`config.mk`:
```
export PLATFORM = ihp-sg13g2
export DESIGN_NAME = temp_alarm_ctrl
export DESIGN_NICKNAME = d
export VERILOG_FILES = /design/src/rtl/temp_alarm_ctrl.sv
export SDC_FILE = /design/constraint.sdc
export NUM_CORES = 1
export LEC_CHECK = 0
export BUFFER_PORTS_ARGS = -buffer_cell sg13g2_buf_2
export CELL_PAD_IN_SITES_DETAIL_PLACEMENT = 0
export CELL_PAD_IN_SITES_GLOBAL_PLACEMENT = 1
export CORE_ASPECT_RATIO = 1.4
export CORE_MARGIN = 18
export CORE_UTILIZATION = 30
export DETAILED_ROUTE_END_ITERATION = 10
export GPL_ROUTABILITY_DRIVEN = 0
export HOLD_SLACK_MARGIN = 0.1
export PLACE_DENSITY = 0.53
export SLEW_MARGIN = 15
export SYNTH_ARGS = -nofsm -noshare
export SYNTH_HDL_FRONTEND = slang
export SYNTH_SLANG_ARGS = --single-unit
export TNS_END_PERCENT = 100
```
`constraint.sdc`:
```
create_clock -name clk -period 2.1 [get_ports clk]
set_input_delay 0.105 -clock clk [delete_from_list [all_inputs] [get_ports clk]]
set_output_delay 0.105 -clock clk [all_outputs]
set_load 0.005 [all_outputs]
```
`src/rtl/temp_alarm_ctrl.sv`:
```
// rtl/temp_alarm_ctrl.sv - persistence-filtered temperature alarm with emergency latch and blinking LED
// Optional emergency entry counter: define TEMP_ALARM_EVENT_COUNT_EN.
module temp_alarm_ctrl #(
  parameter int TICK_DIV      = 5000000,
  parameter int PERSIST_TICKS = 3,
  parameter int BLINK_BORDER  = 8,
  parameter int BLINK_WARN    = 4
) (
  input  logic       clk,
  input  logic       rst,
  input  logic       normal,
  input  logic       border_line,
  input  logic       warning,
  input  logic       emergency,
  input  logic       ack,
  output logic [1:0] alarm_level,
  output logic       alarm_latched,
  output logic       led_blink,
  output logic       level_changed,
  output logic       input_err,
  output logic [7:0] event_count
);

  localparam int DIV_W     = (TICK_DIV > 2) ? $clog2(TICK_DIV) : 1;
  localparam int PER_W     = $clog2(PERSIST_TICKS + 1);
  localparam int BLINK_MAX = (BLINK_BORDER > BLINK_WARN) ? BLINK_BORDER : BLINK_WARN;
  localparam int BLK_W     = (BLINK_MAX > 2) ? $clog2(BLINK_MAX) : 1;

  localparam logic [1:0] LVL_NORMAL = 2'd0;
  localparam logic [1:0] LVL_BORDER = 2'd1;
  localparam logic [1:0] LVL_WARN   = 2'd2;
  localparam logic [1:0] LVL_EMERG  = 2'd3;

  localparam logic [DIV_W-1:0] DIV_LAST    = DIV_W'(TICK_DIV - 1);
  localparam logic [PER_W-1:0] PER_MAX     = PER_W'(PERSIST_TICKS);
  localparam logic [BLK_W-1:0] BORDER_LAST = BLK_W'(BLINK_BORDER - 1);
  localparam logic [BLK_W-1:0] WARN_LAST   = BLK_W'(BLINK_WARN - 1);

  logic [3:0]       flags;
  logic             one_hot;
  logic [1:0]       raw;
  logic [DIV_W-1:0] div_cnt;
  logic             tick;
  logic [1:0]       candidate;
  logic [PER_W-1:0] persist_cnt;
  logic [PER_W-1:0] persist_nxt;
  logic             stable;
  logic             persisted;
  logic [1:0]       level_nxt;
  logic             latched_nxt;
  logic [BLK_W-1:0] blink_cnt;
  logic [BLK_W-1:0] blink_last;

  assign flags   = {emergency, warning, border_line, normal};
  assign one_hot = (flags != 4'd0) && ((flags & (flags - 4'd1)) == 4'd0);

  always_comb begin
    raw = LVL_NORMAL;
    if (emergency)        raw = LVL_EMERG;
    else if (warning)     raw = LVL_WARN;
    else if (border_line) raw = LVL_BORDER;
  end

  assign tick = (div_cnt == DIV_LAST);

  always_ff @(posedge clk) begin
    if (rst || tick) div_cnt <= '0;
    else             div_cnt <= div_cnt + DIV_W'(1);
  end

  // A tick in the same cycle as a candidate change is discarded, since the count restarts.
  assign stable = (raw == candidate);

  always_comb begin
    persist_nxt = persist_cnt;
    if (!stable)
      persist_nxt = '0;
    else if (tick && (persist_cnt != PER_MAX))
      persist_nxt = persist_cnt + PER_W'(1);
  end

  assign persisted = stable && (persist_nxt == PER_MAX);

  always_comb begin
    level_nxt   = alarm_level;
    latched_nxt = alarm_latched;
    if (raw == LVL_EMERG) begin
      level_nxt   = LVL_EMERG;
      latched_nxt = 1'b1;
    end else if (alarm_latched) begin
      // Level stays pinned at emergency until an ack arrives with the input out of emergency.
      if (ack) begin
        latched_nxt = 1'b0;
        if (persisted) level_nxt = candidate;
      end
    end else if (persisted) begin
      level_nxt = candidate;
    end
  end

  always_comb begin
    case (alarm_level)
      LVL_BORDER: blink_last = BORDER_LAST;
      LVL_WARN:   blink_last = WARN_LAST;
      default:    blink_last = '0;
    endcase
  end

  always_ff @(posedge clk) begin
    if (rst) begin
      candidate     <= LVL_NORMAL;
      persist_cnt   <= '0;
      alarm_level   <= LVL_NORMAL;
      alarm_latched <= 1'b0;
      level_changed <= 1'b0;
      input_err     <= 1'b0;
      blink_cnt     <= '0;
      led_blink     <= 1'b0;
    end else begin
      candidate     <= raw;
      persist_cnt   <= persist_nxt;
      alarm_level   <= level_nxt;
      alarm_latched <= latched_nxt;
      level_changed <= (level_nxt != alarm_level);
      input_err     <= !one_hot;
      if (level_nxt != alarm_level) begin
        blink_cnt <= '0;
        led_blink <= (level_nxt != LVL_NORMAL);
      end else if (alarm_level == LVL_NORMAL) begin
        blink_cnt <= '0;
        led_blink <= 1'b0;
      end else if (tick) begin
        if (blink_cnt >= blink_last) begin
          blink_cnt <= '0;
          led_blink <= ~led_blink;
        end else begin
          blink_cnt <= blink_cnt + BLK_W'(1);
        end
      end
    end
  end

`ifdef TEMP_ALARM_EVENT_COUNT_EN
  logic [7:0] event_cnt_q;

  always_ff @(posedge clk) begin
    if (rst)
      event_cnt_q <= 8'd0;
    else if (latched_nxt && !alarm_latched && (event_cnt_q != 8'hFF))
      event_cnt_q <= event_cnt_q + 8'd1;
  end

  assign event_count = event_cnt_q;
`else
  assign event_count = 8'd0;
`endif

endmodule

```
==> key figures, run 1 <==
Clock tree
  – CTS Buffer Depth: 2
  – H-tree Lvls: 3
  – Clock buffer count from CTS: 9
  – Clock slew at reported path FFs: about 0.040 ns
  – CTS tree: done
  – Worst-skew pair later-pin latency: around 0.22 ns
  – Post_cts resized: 0
  – Clock sink count: 36
  – Clock root cell: buf_4
  – Postcts setup bufs: 0

Timing
  – # setup viols final: 0
  – Max-fanout violation count: 0
  – Slew headroom: 0.887
  – Clock period minus worst slack: 1.57 ns
  – Clk_skew: approximately 0.0036 ns
  – TNS Setup: 0 ns
  – Worst-Margin Slew: about 0.28 ns
  – Fin. max-slew vios: 0
  – Fmax: roughly 640 MHz
  – RSZ-0062 raised after global routing: false
  – Crit share post-route: 0.749
  – Final hold viol count: 0
  – Worst Slack Setup Final: between 0.5 and 0.6 ns

Logic synthesis
  – Post-Syn Instances: between 200 and 250
  – Mean post-synth cell area: around 15 um2
  – Synthesis Warnings: 1
  – #FFs+latches synth: 36
  – Cell Area, Synth: approximately 3700 um2
  – Sequential share of the synthesized area: 0.475
  – Top FF cell, synth: dfrbpq_1
  – Netlist cell types: 33

Route
  – WL Metal2: between 3000 and 4000 um
  – Metal4 WL post-DR: about 76 um
  – Metal3 WL: 2230 um
  – Post-Route WL: 6100 um
  – Vias per Instance: ~5.5
  – First-pass DRT Iterations: 4
  – # DRC: 0
  – Detailed-route via count: between 1500 and 2000
  – Number of nets still failing antenna checks after routing: 0
  – DRT iter0 DRCs: 100
  – WL/cell: 20.0 um

Floorplanning
  – Die W: about 130 um
  – N_taps: 0
  – Io pins: 21
  – Die height: roughly 170 um
  – Cell row count: 34
  – Die area: approximately 22000 um2
  – Initial Util: 0.309
  – Core area: about 12000 um2

Placement
  – IO buf count: 12
  – Final HPWL DP: about 4800 um
  – DP Worst Slack: approximately 0.50 ns
  – Placed cells: ~290

Worst setup path
  – Crit start category: register
  – FF-to-FF End: div_cnt[20]$_SDFF_PP0_
  – R2R Path Start: div_cnt[0]$_SDFF_PP0_
  – Critical path endpoint category: register
  – FF-to-FF setup slack: approximately 0.53 ns
  – CP Data Arrival Time: roughly 1.7 ns
  – Req. time, crit path: between 2 and 2.5 ns
  – Reg2Reg Depth: 6
  – Crit Path Class: register to register
  – Crit Path Max Fanout: 8

Cells and area
  – Final Net Count: 310
  – Number of fill cells: approximately 820
  – Filler-free cell count of the finished design: approximately 300
  – Most frequent cells in the layout: dfrbpq_1 (36), tiehi (36), nor2_1 (34), nand2_1 (21), inv_1 (20)
  – Layout Utilization: 0.356
  – Multi-input gate area: around 1700 um2
  – Antenna Cells: 0
  – Ratio of cells with drive above 1 in the final layout: 0.0787
  – Synthesis-to-layout area growth: 15.2%
  – Register Area: 1760 um2

Outcome
  – Run status: complete, no violations

GRT
  – Vias in the first global route: about 1600
  – Largest net degree at the start of global routing: 9
  – First-pass GRT wire length: around 10000 um
  – Initial antenna violation count: 0
  – Grt ovf: 0
  – Total Routing Usage GR: 0.0424

Power and ir drop
  – Leak: around 500 nW
  – Power per Cell Area: 314 nW/um2
  – Combinational Power Share: 0.057
  – Net switching power: about 210 uW
  – Power, Total: 1.35 mW
  – Int Pwr: about 1.1 mW
  – Switching share of power: 0.157
  – Seq pwr share: 0.704
  – Clock Power Share: 0.239
  – Worst VDD drop: roughly 1.7 mV

Flow run
  – MaxCap Viol Count: 0

Hold path
  – HP Start: normal
  – Hold Crit Class: input port to register
  – Endpoint, Worst Hold: input_err$_SDFF_PP0_
  – Hold depth: 3
## critical path, stage by stage (launching register included)
cell and delay [ns]:
dfrbpq_1 0.23, and4_1 0.25, nand2_1 0.16, or4_1 0.33, nand2_1 0.18, buf_1 0.22
nor2_1 0.08
## cells in the mapped netlist, types with 7 or more instances
| cell type | count | share of area |
|---|---|---|
| dfrbpq_1 | 36 | 0.47 |
| nor2_1 | 34 | 0.066 |
| nand2_1 | 21 | 0.041 |
| a21oi_1 | 16 | 0.039 |
| inv_1 | 16 | 0.023 |
| buf_1 | 13 | 0.025 |
| xnor2_1 | 11 | 0.043 |
| xor2_1 | 11 | 0.043 |
| nor3_1 | 10 | 0.024 |
| o21ai_1 | 10 | 0.024 |
| nand4_1 | 8 | 0.023 |
| nand3_1 | 7 | 0.017 |
## worst max-delay path by stage
stage / startpoint / end / slack (ns) / cells past startpoint
final: div_cnt[0]$_SDFF_PP0_ / div_cnt[20]$_SDFF_PP0_ / 0.53 / 6
after global routing: div_cnt[0]$_SDFF_PP0_ / div_cnt[20]$_SDFF_PP0_ / 0.31 / 6
after floorplan: div_cnt[1]$_SDFF_PP0_ / div_cnt[22]$_SDFF_PP0_ / 0.73 / 8
after detailed placement: div_cnt[0]$_SDFF_PP0_ / div_cnt[20]$_SDFF_PP0_ / 0.50 / 6
after global placement: div_cnt[0]$_SDFF_PP0_ / div_cnt[21]$_SDFF_PP0_ / 0.51 / 6
after CTS: div_cnt[0]$_SDFF_PP0_ / div_cnt[20]$_SDFF_PP0_ / 0.49 / 6
## cells by family after synthesis
kind of cell	share of synthesized area
and+or+nand+nor	0.276
DFF	0.475
buffers and inverters	0.0591
AOI/OAI and AO/OA	0.0806
xor gates and xnor gates	0.0860
muxes	0.0195
other	0.00391
## state kept, by name, indices dropped and copies added, names as in the netlist
register / count
div_cnt: 23
blink_cnt: 3
led_blink: 1
persist_cnt: 2
candidate: 2
level_changed: 1
input_err: 1
alarm_level: 2
alarm_latched: 1
## layout make-up
type,count,area share
Clock buffer,9,0.0305
Clock inverter,4,0.00509
Sequential cell,36,0.412
Timing Repair Buffer,24,0.0564
Multi-Input combinational cell,172,0.401
Inverter,16,0.0203
Tie cell,44,0.0746
## timing repair
item	CTS	global route
hold buffers	5	0
endpoints found under the setup margin	0	0
endpoints found under the hold margin	5	0
## layer usage
layer   global-route usage  share of wire
Metal2               0.122           0.62
Metal3              0.0563           0.37
Metal4                   0          0.012
Metal5                   0        0.00098
## stage by stage
step                      cell area [um2]  hold slack [ns]
after floorplan                      4020            0.222
after global placement               4050            0.290
after detailed placement             4050            0.285
after CTS                            4280            0.103
after global routing                 4280            0.100
final                                4280            0.117
## power by group through the flow
| stage | logic [mW] | registers, mW | clock network, mW |
|---|---|---|---|
| 2_1_floorplan | 0.0500 | 0.957 | 0 |
| 3_3_place_gp | 0.0714 | 0.958 | 0 |
| 3_5_place_dp | 0.0697 | 0.959 | 0 |
| 4_1_cts | 0.0762 | 0.947 | 0.340 |
| 5_1_grt | 0.0872 | 0.948 | 0.368 |
| 6_report | 0.0767 | 0.948 | 0.322 |
Power figures use the tool's default switching activity.
==> inputs of run 2 (changes only) <==
Settings changed: ABC_AREA from default to 1, PLACE_DENSITY 0.53 to 0.56.
Clock period 2.1 ns to 1.4 ns, I/O delays scaled along.
==> key figures, run 2 <==
Placement
  – Placed inst area: between 4000 and 5000 um2
  – IO buf count: 12
  – Final HPWL DP: 4490 um
  – DP Worst Slack: -0.255 ns

Floorplanning
  – N_taps: 0
  – Die height: 162 um
  – Cell row count: 33
  – Initial Util: 0.305
  – Core area: between 10000 and 15000 um2
  – Die area: slightly above 20000 um2
  – Die W: 126 um
  – Io pins: 21

Power and ir drop
  – Net switching power: roughly 340 uW
  – Seq pwr share: 0.681
  – Clock Power Share: 0.250
  – Worst VDD drop: 2.65 mV
  – Leak: between 300 and 400 nW
  – Combinational Power Share: 0.068
  – Power per Cell Area: 424 nW/um2
  – Power, Total: ~2.1 mW
  – Int Pwr: around 1.7 mW
  – Switching share of power: 0.163

Logic synthesis
  – Post-synth top cells: nor2_1 (38), inv_1 (37), dfrbpq_1 (36), nand2_1 (30), nor3_1 (26)
  – Sequential share of the synthesized area: 0.517
  – Top FF cell, synth: dfrbpq_1
  – Cell Area, Synth: between 3000 and 4000 um2
  – Mean post-synth cell area: around 14 um2
  – Share of the synthesized area in the top cell type: 0.517
  – #FFs+latches synth: 36
  – Count leader, synth: nor2_1
  – Cell taking the most area after synthesis: dfrbpq_1
  – Netlist cell types: 24
  – Post-Syn Instances: 240
  – Synthesis Warnings: 1
  – Ranking of synthesized cells by area: dfrbpq_1 (52%), nor2_1 (8.1%), nor3_1 (6.9%)

Clock tree
  – CTS tree: done
  – CTS Buffer Depth: 2
  – H-tree Lvls: 3
  – Clock sink count: 36
  – Clock slew at reported path FFs: around 0.040 ns
  – Worst-skew pair later-pin latency: 0.23 ns
  – Clock root cell: buf_4
  – Clock buffer count from CTS: 9

Cells and area
  – Layout Utilization: 0.440
  – Largest regs: div_cnt: 23 flops, blink_cnt: 3 flops
  – Max reg flops: 23
  – Antenna Cells: 0
  – Synthesis-to-layout area growth: 44.2%
  – Number of fill cells: approximately 760
  – Commonest non-fill, non-tap cell in the layout: buf_1
  – Most frequent cells in the layout: buf_1 (103), tiehi (36), nor2_1 (34), dfrbpq_1 (33), inv_1 (32)
  – Reg with most FFs: div_cnt
  – Final Net Count: 414
  – Design Area, Final: 4920 um2
  – Ratio of cells with drive above 1 in the final layout: 0.167

Route
  – WL/cell: between 15 and 20 um
  – DRT iter0 DRCs: 89
  – Detailed-route via count: 1794
  – Post-Route WL: approximately 6200 um
  – Number of nets still failing antenna checks after routing: 0
  – First-pass DRT Iterations: 4
  – Vias per Instance: 4.35
  – # DRC: 0

Flow run
  – MaxCap Viol Count: 0

Worst setup path
  – Reg2Reg Depth: 20
  – Critical path endpoint category: register
  – Crit Path Max Fanout: 3
  – CP Data Arrival Time: 1.73 ns
  – Crit Path Class: register to register
  – Crit start category: register
  – FF-to-FF setup slack: -0.22 ns
  – R2R Path Start: div_cnt[0]$_SDFF_PP0_
  – Crit. Startpoint: div_cnt[0]$_SDFF_PP0_
  – FF-to-FF End: level_changed$_SDFF_PP0_
  – Req. time, crit path: around 1.5 ns

Outcome
  – Failing checks: setup timing
  – Run status: finished with violations

Timing
  – Worst Slack Setup Final: -0.224 ns
  – Worst-Margin Slew: approximately 0.24 ns
  – Fin. max-slew vios: 0
  – Fmax: between 600 and 700 MHz
  – Clk_skew: approximately 0.0037 ns
  – Final hold viol count: 0
  – Crit share post-route: 1.16
  – RSZ-0062 raised after global routing: true
  – Hold slack: about 0.13 ns
  – Clock period minus worst slack: ~1.6 ns
  – Slew headroom: 0.903
  – # setup viols final: 14
  – Max-fanout violation count: 0

GRT
  – Total Routing Usage GR: 0.0489
  – Largest net degree at the start of global routing: 9
  – Initial antenna violation count: 0
  – Vias in the first global route: around 1900
  – Grt ovf: 0
  – First-pass GRT wire length: between 10000 and 15000 um

Hold path
  – Hold Crit Class: input port to register
  – HP Start: emergency
  – Endpoint, Worst Hold: alarm_latched$_SDFF_PP0_
  – Hold depth: 4
## run 2: per-layer routing
metal / track usage / wire length [um] / up-vias
Metal1: - / - / 1084
Metal2: 0.140 / 3890 / 696
Metal3: 0.0634 / 2240 / 14
Metal4: 0.00256 / 77 / 0
Metal5: 0 / 0 / -
## run 2: worst max path at each step
stage                                endpoint
floorplan              div_cnt[21]$_SDFF_PP0_
global placement    blink_cnt[2]$_SDFFE_PP0P_
detailed placement  blink_cnt[0]$_SDFFE_PP0P_
CTS                    div_cnt[21]$_SDFF_PP0_
global route           led_blink$_SDFFE_PP0P_
finish               level_changed$_SDFF_PP0_
## run 2: what timing repair did
action | 4_1_cts | 5_1_grt
gates resized for setup | 21 | 17
pin swaps | 9 | 12
endpoints found under the hold margin | 6 | 0
setup buffers | 47 | 12
setup endpoints to repair | 14 | 32
hold buffers | 4 | 0
## run 2: stage by stage
stage,std cells,TNS [ns]
detailed placement,352,-1.98
floorplan,282,-0.796
global placement,352,-1.65
global route,412,-6.60
CTS,417,-2.60
finish,412,-2.11
## run 2: cell type report
cell class	instances	area, um2	area share
sequential	36	1770	0.359
tie	44	319	0.0649
clock buffer	12	152	0.0310
clock inverter	4	21.8	0.00442
multi-input combinational	154	1440	0.293
timing repair buffer	125	1000	0.203
inverter	37	218	0.0442
## run 2: critical path, cell delays in order (launching register included)
cell and delay (ns):
dfrbpq_2 0.19, nand2_2 0.06, nor3_2 0.10, buf_2 0.10
nand2_2 0.05, nor2b_2 0.07, nand2_2 0.06, nand2_2 0.04
buf_1 0.08, buf_1 0.07, nand4_1 0.10, nand3_1 0.08
nand2_1 0.07, nand2_1 0.05, nand2_2 0.06, nand2_2 0.05
inv_2 0.03, buf_1 0.06, buf_1 0.06, buf_1 0.06
nor2_1 0.05
## run 2: logic make-up after synthesis
kind of cell | synth area share
AOI/OAI and AO/OA | 0.0441
xor gates and xnor gates | 0.0170
buffers and inverters | 0.0824
DFF | 0.517
other | 0.00425
and+or+nand+nor | 0.335
## run 2: power by group through the flow
| stage | Combinational (mW) | Clock [mW] | Sequential [mW] |
|---|---|---|---|
| 6_report | 0.143 | 0.523 | 1.42 |
| 5_1_grt | 0.165 | 0.611 | 1.42 |
| 4_1_cts | 0.137 | 0.560 | 1.42 |
| 3_5_place_dp | 0.117 | 0 | 1.44 |
| 3_3_place_gp | 0.117 | 0 | 1.44 |
| 2_1_floorplan | 0.0710 | 0 | 1.44 |
==> inputs of run 3 (changes only) <==
Settings changed: CORE_MARGIN 18 to 20, RECOVER_POWER from default to 25.
==> key figures, run 3 (synthesis gave the netlist of run 2 again) <==
GRT
  – Largest net degree at the start of global routing: 9
  – Vias in the first global route: 1731
  – Initial antenna violation count: 0
  – First-pass GRT wire length: between 9000 and 10000 um
  – Grt ovf: 0
  – Total Routing Usage GR: 0.0405

Route
  – # DRC: 0
  – Post-Route WL: 6060 um
  – Vias per Instance: about 4.4
  – WL Metal2: 3770 um
  – Metal4 WL post-DR: 74 um
  – WL/cell: 15.8 um
  – Metal3 WL: about 2200 um
  – DRT iter0 DRCs: 51
  – First-pass DRT Iterations: 4
  – Number of nets still failing antenna checks after routing: 0
  – Detailed-route via count: approximately 1700

Timing
  – Fmax: slightly above 600 MHz
  – RSZ-0062 raised after global routing: true
  – Clock period minus worst slack: around 1.6 ns
  – # setup viols final: 12
  – Slew headroom: 0.927
  – Max-fanout violation count: 0
  – Crit share post-route: 1.16
  – Fin. max-slew vios: 0
  – Final hold viol count: 0
  – Clk_skew: 0.00554 ns
  – Worst Slack Setup Final: -0.230 ns
  – Worst-Margin Slew: between 0.15 and 0.2 ns

Placement
  – Final HPWL DP: 4590 um
  – Placed cells: 349
  – Placed inst area: around 4200 um2
  – IO buf count: 12
  – DP Worst Slack: -0.258 ns

Hold path
  – Hold Crit Class: input port to register
  – Hold depth: 4
  – HP Start: emergency

Floorplanning
  – N_taps: 0
  – Die height: about 170 um
  – Io pins: 21
  – Die area: between 20000 and 25000 um2
  – Initial Util: 0.314
  – Core area: 10900 um2
  – Cell row count: 32
  – Die W: 130 um

Cells and area
  – Final Net Count: slightly below 400
  – Ratio of cells with drive above 1 in the final layout: 0.201
  – Filler-free cell count of the finished design: approximately 380
  – Layout Utilization: 0.442
  – Most frequent cells in the layout: buf_1 (74), tiehi (36), inv_1 (32), dfrbpq_1 (32), nor2_1 (31)
  – Number of fill cells: 714
  – Largest regs: div_cnt: 23 flops, blink_cnt: 3 flops
  – Commonest non-fill, non-tap cell in the layout: buf_1
  – Reg with most FFs: div_cnt
  – Antenna Cells: 0
  – Max reg flops: 23
  – Synthesis-to-layout area growth: 40.5%
  – Design Area, Final: ~4800 um2

Worst setup path
  – Req. time, crit path: approximately 1.5 ns
  – Reg2Reg Depth: 12
  – R2R Path Start: div_cnt[1]$_SDFF_PP0_
  – Crit Path Max Fanout: 6
  – Crit start category: register
  – CP Data Arrival Time: 1.74 ns
  – Crit. Startpoint: div_cnt[1]$_SDFF_PP0_
  – Crit Path Class: register to register
  – Critical path endpoint category: register

Flow run
  – MaxCap Viol Count: 0

Power and ir drop
  – Leak: approximately 400 nW
  – Power per Cell Area: ~440 nW/um2
  – Worst VDD drop: ~5.6 mV

Clock tree
  – CTS Buffer Depth: 2
  – CTS tree: done
  – Clock root cell: buf_4
  – Worst-skew pair later-pin latency: 0.23 ns
  – Clock sink count: 36
  – Clock slew at reported path FFs: ~0.040 ns
  – H-tree Lvls: 3
  – Clock buffer count from CTS: 9

Outcome
  – Run status: finished with violations
  – Failing checks: setup timing
## run 3: worst max-delay path, stage by stage, from the launching register on
cell	delay (ns)
dfrbpq_2	0.19
nand2_2	0.06
nor3_2	0.11
nand4_1	0.16
nor3_2	0.11
nand4_1	0.10
buf_2	0.10
nor3_2	0.10
nand4_1	0.16
nor3_2	0.18
and2_1	0.15
nor2_2	0.04
nor2_2	0.05
## run 3: area by class of cell
type	count	area [um2]	share of cell area
flip-flops and latches	36	1770	0.369
repair buffers	97	831	0.173
multi-input cells	154	1480	0.309
inverters	37	218	0.0454
tie cells	44	319	0.0666
clock buffers	12	152	0.0318
clock inverters	4	21.8	0.00454
## run 3: power breakdown
| group | internal [mW] | switching (mW) |
|---|---|---|
| clock network | 0.268 | 0.259 |
| registers | 1.41 | 0.00917 |
| logic | 0.0691 | 0.0776 |
| total | 1.75 | 0.346 |
## run 3: metrics by stage
| step | setup TNS [ns] | hold slack [ns] | total power, mW |
|---|---|---|---|
| floorplan | -0.796 | 0.178 | 1.51 |
| global placement | -1.79 | 0.253 | 1.56 |
| detailed placement | -2.14 | 0.263 | 1.56 |
| CTS | -1.97 | 0.125 | 2.12 |
| global route | -4.19 | 0.119 | 2.19 |
| finish | -2.01 | 0.141 | 2.10 |
## run 3: worst paths after layout
check                         endpoint  slack [ns]
min           alarm_latched$_SDFF_PP0_        0.14
max             div_cnt[21]$_SDFF_PP0_       -0.23
max reg2reg     div_cnt[21]$_SDFF_PP0_       -0.23
min reg2reg  blink_cnt[0]$_SDFFE_PP0P_        0.31
## run 3: what timing repair did
item | 4_1_cts | 5_1_grt
endpoints found under the setup margin | 13 | 30
hold buffers | 5 | 0
setup buffers | 14 | 6
resized for setup | 16 | 34
pin swaps | 9 | 12
hold endpoints to repair | 4 | 0
## run 3: routing by layer
metal | track usage | vias up | share of wire
Metal5 | 0 | - | 0
Metal4 | 0 | 0 | 0.012
Metal3 | 0.0557 | 14 | 0.36
Metal2 | 0.114 | 655 | 0.62
Metal1 | - | 1032 | -
